## src/rtl/alu.sv

```systemverilog
// RV32I execute-stage ALU with a registered result, zero flag and valid.
// Optional macro ALU_MUL_EN enables MUL on select code 1010.
module alu #(
    parameter int unsigned WIDTH = 32
) (
    input  logic             clk,
    input  logic             rst_n,
    input  logic             in_valid,
    input  logic [WIDTH-1:0] in1,
    input  logic [WIDTH-1:0] in2,
    input  logic [3:0]       alu_sel,
    output logic [WIDTH-1:0] alu_out,
    output logic             zero,
    output logic             out_valid
);

    localparam int unsigned SHAMT_W = $clog2(WIDTH);

    localparam logic [3:0] SEL_ADD   = 4'b0000;
    localparam logic [3:0] SEL_SLL   = 4'b0001;
    localparam logic [3:0] SEL_SLT   = 4'b0010;
    localparam logic [3:0] SEL_SLTU  = 4'b0011;
    localparam logic [3:0] SEL_XOR   = 4'b0100;
    localparam logic [3:0] SEL_SRL   = 4'b0101;
    localparam logic [3:0] SEL_OR    = 4'b0110;
    localparam logic [3:0] SEL_AND   = 4'b0111;
    localparam logic [3:0] SEL_SUB   = 4'b1000;
    localparam logic [3:0] SEL_PASSB = 4'b1001;
    localparam logic [3:0] SEL_MUL   = 4'b1010;
    localparam logic [3:0] SEL_SRA   = 4'b1101;

    logic [SHAMT_W-1:0] w_shamt;
    logic               w_lt_s;
    logic               w_lt_u;
    logic [WIDTH-1:0]   w_sra;
    logic [WIDTH-1:0]   w_mul;
    logic [WIDTH-1:0]   w_result;

    logic [WIDTH-1:0]   r_alu_out;
    logic               r_zero;
    logic               r_out_valid;

    // Only the low shift-amount bits of in2 are meaningful for shifts.
    assign w_shamt = in2[SHAMT_W-1:0];
    assign w_lt_s  = $signed(in1) < $signed(in2);
    assign w_lt_u  = in1 < in2;
    assign w_sra   = WIDTH'($unsigned($signed(in1) >>> w_shamt));

`ifdef ALU_MUL_EN
    assign w_mul = WIDTH'(in1 * in2);
`else
    assign w_mul = '0;
`endif

    // Result select; unused codes produce zero.
    always_comb begin
        w_result = '0;
        case (alu_sel)
            SEL_ADD:   w_result = in1 + in2;
            SEL_SUB:   w_result = in1 - in2;
            SEL_SLL:   w_result = in1 << w_shamt;
            SEL_SLT:   w_result = WIDTH'(w_lt_s);
            SEL_SLTU:  w_result = WIDTH'(w_lt_u);
            SEL_XOR:   w_result = in1 ^ in2;
            SEL_SRL:   w_result = in1 >> w_shamt;
            SEL_SRA:   w_result = w_sra;
            SEL_OR:    w_result = in1 | in2;
            SEL_AND:   w_result = in1 & in2;
            SEL_PASSB: w_result = in2;
            SEL_MUL:   w_result = w_mul;
            default:   w_result = '0;
        endcase
    end

    // Result and zero load only on valid issue; valid is a one-cycle copy.
    always_ff @(posedge clk) begin
        if (!rst_n) begin
            r_alu_out   <= '0;
            r_zero      <= 1'b1;
            r_out_valid <= 1'b0;
        end else begin
            r_out_valid <= in_valid;
            if (in_valid) begin
                r_alu_out <= w_result;
                r_zero    <= (w_result == '0);
            end
        end
    end

    assign alu_out   = r_alu_out;
    assign zero      = r_zero;
    assign out_valid = r_out_valid;

endmodule

```

## config.mk

```make
export PLATFORM = asap7
export DESIGN_NAME = alu
export DESIGN_NICKNAME = d
export VERILOG_FILES = /design/src/rtl/alu.sv
export SDC_FILE = /design/constraint.sdc
export NUM_CORES = 1
export LEC_CHECK = 0
export ABC_AREA = 1
export BUFFER_PORTS_ARGS = -buffer_cell BUFx2_ASAP7_75t_R
export CAP_MARGIN = 20
export CORE_ASPECT_RATIO = 2
export CORE_UTILIZATION = 35
export CORNER = TC
export CTS_BUF_LIST = BUFx2_ASAP7_75t_R
export CTS_CLUSTER_SIZE = 20
export DETAILED_ROUTE_END_ITERATION = 8
export SETUP_SLACK_MARGIN = 15.0
export SYNTH_ARGS = -nofsm -noshare
export SYNTH_HDL_FRONTEND = slang
export SYNTH_SLANG_ARGS = --single-unit
```

## constraint.sdc

```tcl
# times in ps, capacitances in fF
create_clock -name clk -period 1060 [get_ports clk]
set_clock_uncertainty 10 [all_clocks]
set_input_delay 106 -clock clk [delete_from_list [all_inputs] [get_ports clk]]
set_output_delay 106 -clock clk [all_outputs]
set_load 1 [all_outputs]
```

==> results of run 1 <==
==> power groups by stage <==
stage,sequential [µW],combinational [µW],clock (µW)
4_1_cts,42.3,250,20.8
2_1_floorplan,43.7,215,0
3_3_place_gp,43.9,248,0
6_report,42.3,253,20.2
5_1_grt,42.4,261,21.8
3_5_place_dp,43.9,250,0
==> metrics by stage <==
| step | instance area, µm² | std cells | util | hold slack (ps) |
|---|---|---|---|---|
| after floorplan | 219 | 2127 | - | 48.0 |
| after global placement | 223 | 2372 | 0.359 | 51.3 |
| after detailed placement | 223 | 2372 | 0.359 | 51.1 |
| after CTS | 223 | 2380 | 0.360 | 50.6 |
| after global routing | 223 | 2380 | 0.360 | 54.3 |
| final | 223 | 2380 | 0.360 | 50.5 |
==> cell usage in the layout, fill, tap and decap left out, drive strengths merged, types with 2 or more instances in the layout <==
cell type / instances
AND2: 72
AND3: 27
AND4: 3
AO21: 137
AO22: 3
AO32: 4
AOI21: 331
AOI211: 6
AOI22: 19
BUF: 119
DFFHQN: 34
FA: 3
INV: 233
MAJ: 3
NAND2: 356
NAND3: 41
NOR2: 255
NOR3: 19
OA21: 67
OA211: 2
OA22: 3
OAI21: 278
OAI22: 6
OR2: 12
OR3: 15
OR4: 2
XNOR2: 24
XOR2: 43
==> kinds of logic after synthesis <==
logic type	synth area share
AOI/OAI and AO/OA	0.439
xor gates and xnor gates	0.0491
adders and majority gates	0.00458
buffers and inverters	0.107
DFF	0.0452
and+or+nand+nor	0.355
==> worst max-delay path: stages <==
cell and delay (ps):
BUFx3 52, INVx3 98, NOR2x1 42, AOI21x1 35, NAND2x1 27, AOI21x1 29
OAI21x1 26, OAI21x1 25, INVx2 13, OR5x1 42, AND3x1 21, FAx1 53
AOI22x1 20, AND5x1 46, NAND2x1 12, NOR2x1 15, OAI21x1 18, NOR3x1 18
NAND3x1 13, OAI21x1 12
==> final cells by class <==
class | count | area (µm²) | area share
clock buffer | 5 | 0.365 | 0.00163
inverter | 230 | 10.7 | 0.0478
multi-input combinational | 1734 | 186 | 0.833
clock inverter | 3 | 0.248 | 0.00111
sequential | 34 | 9.91 | 0.0444
timing repair buffer | 114 | 8.54 | 0.0382
tap | 260 | 7.58 | 0.0339
==> metal layers <==
layer,GRT usage,vias up,wire (µm)
M7,0.0107,-,78
M6,0.0000852,12,1
M5,0.0793,12,801
M4,0.0107,253,453
M3,0.295,1093,4300
M2,0.192,10300,1970
M1,-,7024,-
==> state kept, by name (all words and copies together) (netlist names) <==
register	count
alu_out	32
out_valid	1
zero	1
==> worst min-delay path by stage <==
stage	start	endpoint	cells past startpoint
floorplan	alu_out[27]	alu_out[27]	1
global placement	alu_out[27]	alu_out[27]	1
detailed placement	alu_out[27]	alu_out[27]	1
CTS	alu_out[27]	alu_out[27]	1
global route	alu_out[27]	alu_out[27]	1
finish	alu_out[27]	alu_out[27]	1
==> run metrics, run 1 <==
Hold Fails Final Rpt=0; DRT antenna net count=0; TritonCTS clock tree=done; Max VDD drop=0.467 mV; Die ar.=737 µm²; RePlAce Congestion=0.724; I/O Pins=105; Req. time, crit path=1091 ps; H-tree depth=2; Internal=129 µW; total of max-cap violations=0; Comb pwr share=0.802; part of the power in registers=0.134; Ys Warns=1; PwrDens=1410 nW/µm²; CP max FO=39; flops & latches, synth=34; post-CTS sizing=0; synth-to-layout area growth=1.81%; sequential share of the synthesized area=0.0452; port bufs=104; final WL=7610 µm; RSZ-0062 raised after global routing=no; status=finished, final reports clean; Placeable Area=620 µm²; num rows=130; Final min period=711 ps; GRT Overall Usage=0.122; post-synthesis cell count=2,127; Worst Setup EP=zero; routed len/inst=3.20 µm; drt drc=0; number of diodes=0; pin count of the biggest net entering global routing=66; setup TNS=0 ps; fmax=1.41 GHz; Worst Setup End Kind=flip-flop; R2R setup slack=923 ps; Switching Share=0.590; crit path kind=in2reg; first-pass GRT wire length=10,700 µm; vias in the first global route=17,300; share of cells above drive strength 1=0.200; CTS clk-pin slew, worst paths=34 ps; leakage=0.170 µW; Clk pwr share=0.064; Die W=19.7 µm; Setup Viol. Count Final=0; Psw=186 µW; hpwl dp=6790 µm; post-CTS setup buffers=0; Worst Hold Class=reg2reg; syn nets=2,201; Worst Reg-to-Reg Cells=3; Remaining Overflow, GRT=0; R2R Path Start=alu_out[30]; Post-layout nets=2,193; Final period util=0.671; drt initial violations=324; arrival time worst endpoint=741 ps; crit path launch=in2[2]; critical path launch point type=input port; CTS Hold Bufs=0; synthesized cell area=219 µm²; Slew Limit Fails=0; Root Driver=BUFx2; via count=18,700; Yosys top cell by area=AOI21x1; Synth area leaders=AOI21x1 18%, OAI21x1 15%, NAND2x1 13%; DP Worst Slack=293 ps; CTS Buffer Depth=2; cts bufs inserted=5; Max-slew headroom=0.0819; fillcell total=3,299; number of clock sinks=34; DR vias/cell=7.87; ys flop type=DFFHQNx1; Die H=37.4 µm; drt pass-1 iters=4; Clock Latency Late Sink=53 ps; syn_area_per_cell=0.103 µm²; Initial Utilization=0.354; post-synth cell types=46; top cells by count, synth=331 x AOI21x1, 331 x NAND2x1, 278 x OAI21x1; share of the synthesized area in the top cell type=0.176; Worst R2R End=alu_out[30]; Post-synth ARST share=0; Worst Tran Pin Value=294 ps; Power, Total=315 µW; worst setup slack after layout=349 ps
No activity file was read; power rests on OpenSTA's default activity.
==> inputs of run 2 (changes only) <==
--- a/config.mk
+++ b/config.mk
@@ -5,7 +5,7 @@
 export SDC_FILE = /design/constraint.sdc
 export NUM_CORES = 1
 export LEC_CHECK = 0
-export ABC_AREA = 1
+export ABC_AREA = 0
 export BUFFER_PORTS_ARGS = -buffer_cell BUFx2_ASAP7_75t_R
 export CAP_MARGIN = 20
 export CORE_ASPECT_RATIO = 2
==> constraint.sdc (replaced) <==
# times in ps, capacitances in fF
create_clock -name clk -period 600 [get_ports clk]
set_clock_uncertainty 10 [all_clocks]
set_input_delay 60 -clock clk [delete_from_list [all_inputs] [get_ports clk]]
set_output_delay 60 -clock clk [all_outputs]
set_load 1 [all_outputs]
==> run 2 against run 1 <==
Net effect:
- sequential cell count did not move
- area after synthesis fell by 17%
- final cell count fell by 9.0%
- sequential share of layout area rose by 0.34 points
- critical endpoint unchanged
- highest routed layer unchanged
==> run metrics, run 2 <==
status=finished, final reports clean (unchanged); crit path launch=in2[9] (was in2[2]); sequential share of the synthesized area=0.0546 (was 0.0452); arrival time worst endpoint=600 ps (was 741 ps); Worst Setup EP=zero (unchanged); routed wl M3=3840 µm (was 4300 µm); final core utilization=0.406 (was 0.360); max reg flops=32 (unchanged); via count=18,700 (about the same); leading cell types in the layout, fill and taps excluded=229 x BUFx3, 168 x OA211x2, 164 x AO21x1 (was 331 x NAND2x1, 331 x AOI21x1, 278 x OAI21x1); CP max FO=4 (was 39); critical path launch point type=input port (unchanged); Slew Limit Fails=0 (unchanged); critical path's largest stage delay=41 ps (was 98 ps); fillcell total=2,790 (was 3,299); PwrDens=2660 nW/µm² (was 1410 nW/µm²); DRT antenna net count=0 (unchanged); critical-path cell list=BUFx2 -> XNOR2x2 -> AND4x1 -> INVx1 -> AO221x1 -> OAI21x1 -> OA21x2 -> AND2x4 -> OA21x2 -> OA211x2 -> NOR2x1 -> MAJx2 -> FAx1 -> AO32x1 -> AOI21x1 -> OA211x2 -> OA211x2 -> OA21x2 -> AND5x1 -> AO221x2 (was BUFx3 -> INVx3 -> NOR2x1 -> AOI21x1 -> NAND2x1 -> AOI21x1 -> OAI21x1 -> OAI21x1 -> INVx2 -> OR5x1 -> AND3x1 -> FAx1 -> AOI22x1 -> AND5x1 -> NAND2x1 -> NOR2x1 -> OAI21x1 -> NOR3x1 -> NAND3x1 -> OAI21x1); Placeable Area=511 µm² (was 620 µm²); GRT Overall Usage=0.129 (was 0.122); DR vias/cell=8.65 (was 7.87); R2R setup slack=473 ps (was 923 ps); Max-slew headroom=0.373 (was 0.0819); Remaining Overflow, GRT=0 (unchanged); GR Util M3=0.310 (was 0.295); leakage=0.173 µW (was 0.170 µW); area occupied by multi-input gates=154 µm² (was 186 µm²); I/O Pins=105 (unchanged); Worst Reg-to-Reg Cells=2 (was 3); drt pass-1 iters=5 (was 4); Worst R2R End=alu_out[20] (was alu_out[30]); total of max-cap violations=0 (unchanged); Worst Path Buf+Inv=2 (was 3); final WL=6900 µm (was 7610 µm); RSZ-0062 raised after global routing=no (unchanged); num rows=118 (was 130); ys flop type=DFFHQNx1 (unchanged); R2R Path Start=alu_out[20] (was alu_out[30]); post-CTS setup buffers=0 (unchanged); post-CTS sizing=0 (unchanged); Hold Fails Final Rpt=0 (unchanged); Worst Setup End Kind=flip-flop (unchanged); Setup Viol. Count Final=0 (unchanged); number of clock sinks=34 (unchanged); first-pass GRT wire length=9810 µm (was 10,700 µm); synthesized cell area=181 µm² (was 219 µm²); routed wl M4=614 µm (was 453 µm); port bufs=104 (unchanged); synth-to-layout area growth=14.4% (was 1.81%); Power, Total=553 µW (was 315 µW); H-tree depth=2 (unchanged); Seq. cell area=9.91 µm² (unchanged); fin cells=2,166 (was 2,380); DRT M2 WL=1800 µm (was 1970 µm); routing usage on M2=0.218 (was 0.192); setup TNS=0 ps (unchanged); Initial Utilization=0.355 (was 0.354); Root Driver=BUFx2 (unchanged); Die W=18.1 µm (was 19.7 µm); slowest stage cell on the critical path=AO32x1 (was INVx3); Die ar.=619 µm² (was 737 µm²); CTS clk-pin slew, worst paths=32 ps (was 34 ps); DP Cell Count=2,158 (was 2,372); cts bufs inserted=5 (unchanged); Final min period=570 ps; Req. time, crit path=630 ps (was 1091 ps); Final period util=0.950; vias in the first global route=17,000 (was 17,300); fmax=1.75 GHz; most crowded layer after global routing=M3 (unchanged); post-synthesis cell count=1,725 (was 2,127); RePlAce Congestion=0.714 (was 0.724); flops & latches, synth=34 (unchanged); CTS Buffer Depth=2 (unchanged); M4 Use GR=0.0126 (was 0.0107); WP depth=20 (unchanged); number of diodes=0 (unchanged); routed len/inst=3.18 µm (was 3.20 µm); Ys Warns=1 (unchanged); hpwl dp=5870 µm (was 6790 µm); TritonCTS clock tree=done (unchanged); pin count of the biggest net entering global routing=70 (was 66); top cells by count, synth=168 x OA211x2, 164 x AO21x1, 156 x NAND2x1 (was 331 x AOI21x1, 331 x NAND2x1, 278 x OAI21x1); Clock Latency Late Sink=54 ps (was 53 ps); drt drc=0 (unchanged); cell family with most CP delay=compound AO/OA/AOI/OAI gates (was simple AND/OR/NAND/NOR gates); share of the synthesized area in the top cell type=0.108 (was 0.176); drt initial violations=610 (was 324); Yosys top cell by area=OA211x2 (was AOI21x1); commonest non-fill, non-tap cell in the layout=BUFx3; Max VDD drop=1.74 mV (was 0.467 mV); Worst Tran Pin Value=201 ps (was 294 ps); most frequent cell after synthesis=OA211x2; syn nets=1,799 (was 2,201); crit path kind=in2reg (unchanged); Post-synth ARST share=0 (unchanged); post-synth cell types=51 (was 46); Synth area leaders=OA211x2 11%, AO21x1 7.9%, NAND2x1 7.5% (was AOI21x1 18%, OAI21x1 15%, NAND2x1 13%); Post-layout nets=2,003 (was 2,193); Die H=34.2 µm (was 37.4 µm); CTS Hold Bufs=0 (unchanged); Worst Hold Class=reg2reg (unchanged); share of cells above drive strength 1=0.505 (was 0.200); syn_area_per_cell=0.105 µm² (was 0.103 µm²)
run 2: cell count changes in the layout (fill, tap and decap cells not counted), sizes merged, moves of 81 or more:
| cell | before | now |
|---|---|---|
| AOI21 | 331 | 28 |
| OAI21 | 278 | 32 |
| BUF | 119 | 359 |
| NAND2 | 356 | 156 |
| NOR2 | 255 | 57 |
| OA211 | 2 | 168 |
| INV | 233 | 135 |
| OR3 | 15 | 96 |
run 2: worst reg2reg max path: stages (launching register included):
cell and delay [ps]:
DFFHQNx1 63, NAND2x1 15, OA211x2 31
run 2: cell families (layout without fill, tap and decap cells):
logic type | count (synthesis) | count (layout) | share of synthesized area
adders and majority gates | 59 | 59 | 0.0441
AOI/OAI and AO/OA | 685 | 685 | 0.452
buffers and inverters | 289 | 494 | 0.0989
DFF | 34 | 34 | 0.0546
and+or+nand+nor | 604 | 604 | 0.302
xor gates and xnor gates | 54 | 54 | 0.0479
run 2: final cells by class:
class,count,area share
multi-input combinational,1402,0.741
timing repair buffer,353,0.148
tap,236,0.0332
clock buffer,6,0.00211
inverter,133,0.0282
clock inverter,2,0.000562
sequential,34,0.0478
run 2: worst min-delay path by stage:
stage,startpoint,to,slack [ps],cells after the start
floorplan,alu_out[19],alu_out[19],48,1
finish,alu_out[19],alu_out[19],50,1
detailed placement,alu_out[19],alu_out[19],50,1
CTS,alu_out[19],alu_out[19],50,1
global placement,alu_out[19],alu_out[19],50,1
global route,alu_out[19],alu_out[19],52,1
run 2: power breakdown:
| group | internal [µW] | switching (µW) | leakage [µW] |
|---|---|---|---|
| sequential | 73.2 | 1.86 | 0.00770 |
| clock | 10.9 | 22.8 | 0.000512 |
| combinational | 215 | 229 | 0.165 |
run 2: metal layers:
| layer | up-vias | share of wire |
|---|---|---|
| M7 | - | 0.0064 |
| M6 | 10 | 0 |
| M5 | 10 | 0.086 |
| M4 | 290 | 0.089 |
| M3 | 1536 | 0.56 |
| M2 | 10100 | 0.26 |
| M1 | 6768 | - |
run 2: stage by stage:
step           hold slack, ps  worst slack, ps  area (µm²)
4_1_cts                  49.9             33.7         208
5_1_grt                  52.0             16.7         208
3_5_place_dp             50.4            -30.1         207
2_1_floorplan            47.7            -11.0         182
3_3_place_gp             50.5            -26.6         207
6_report                 49.9             30.1         208
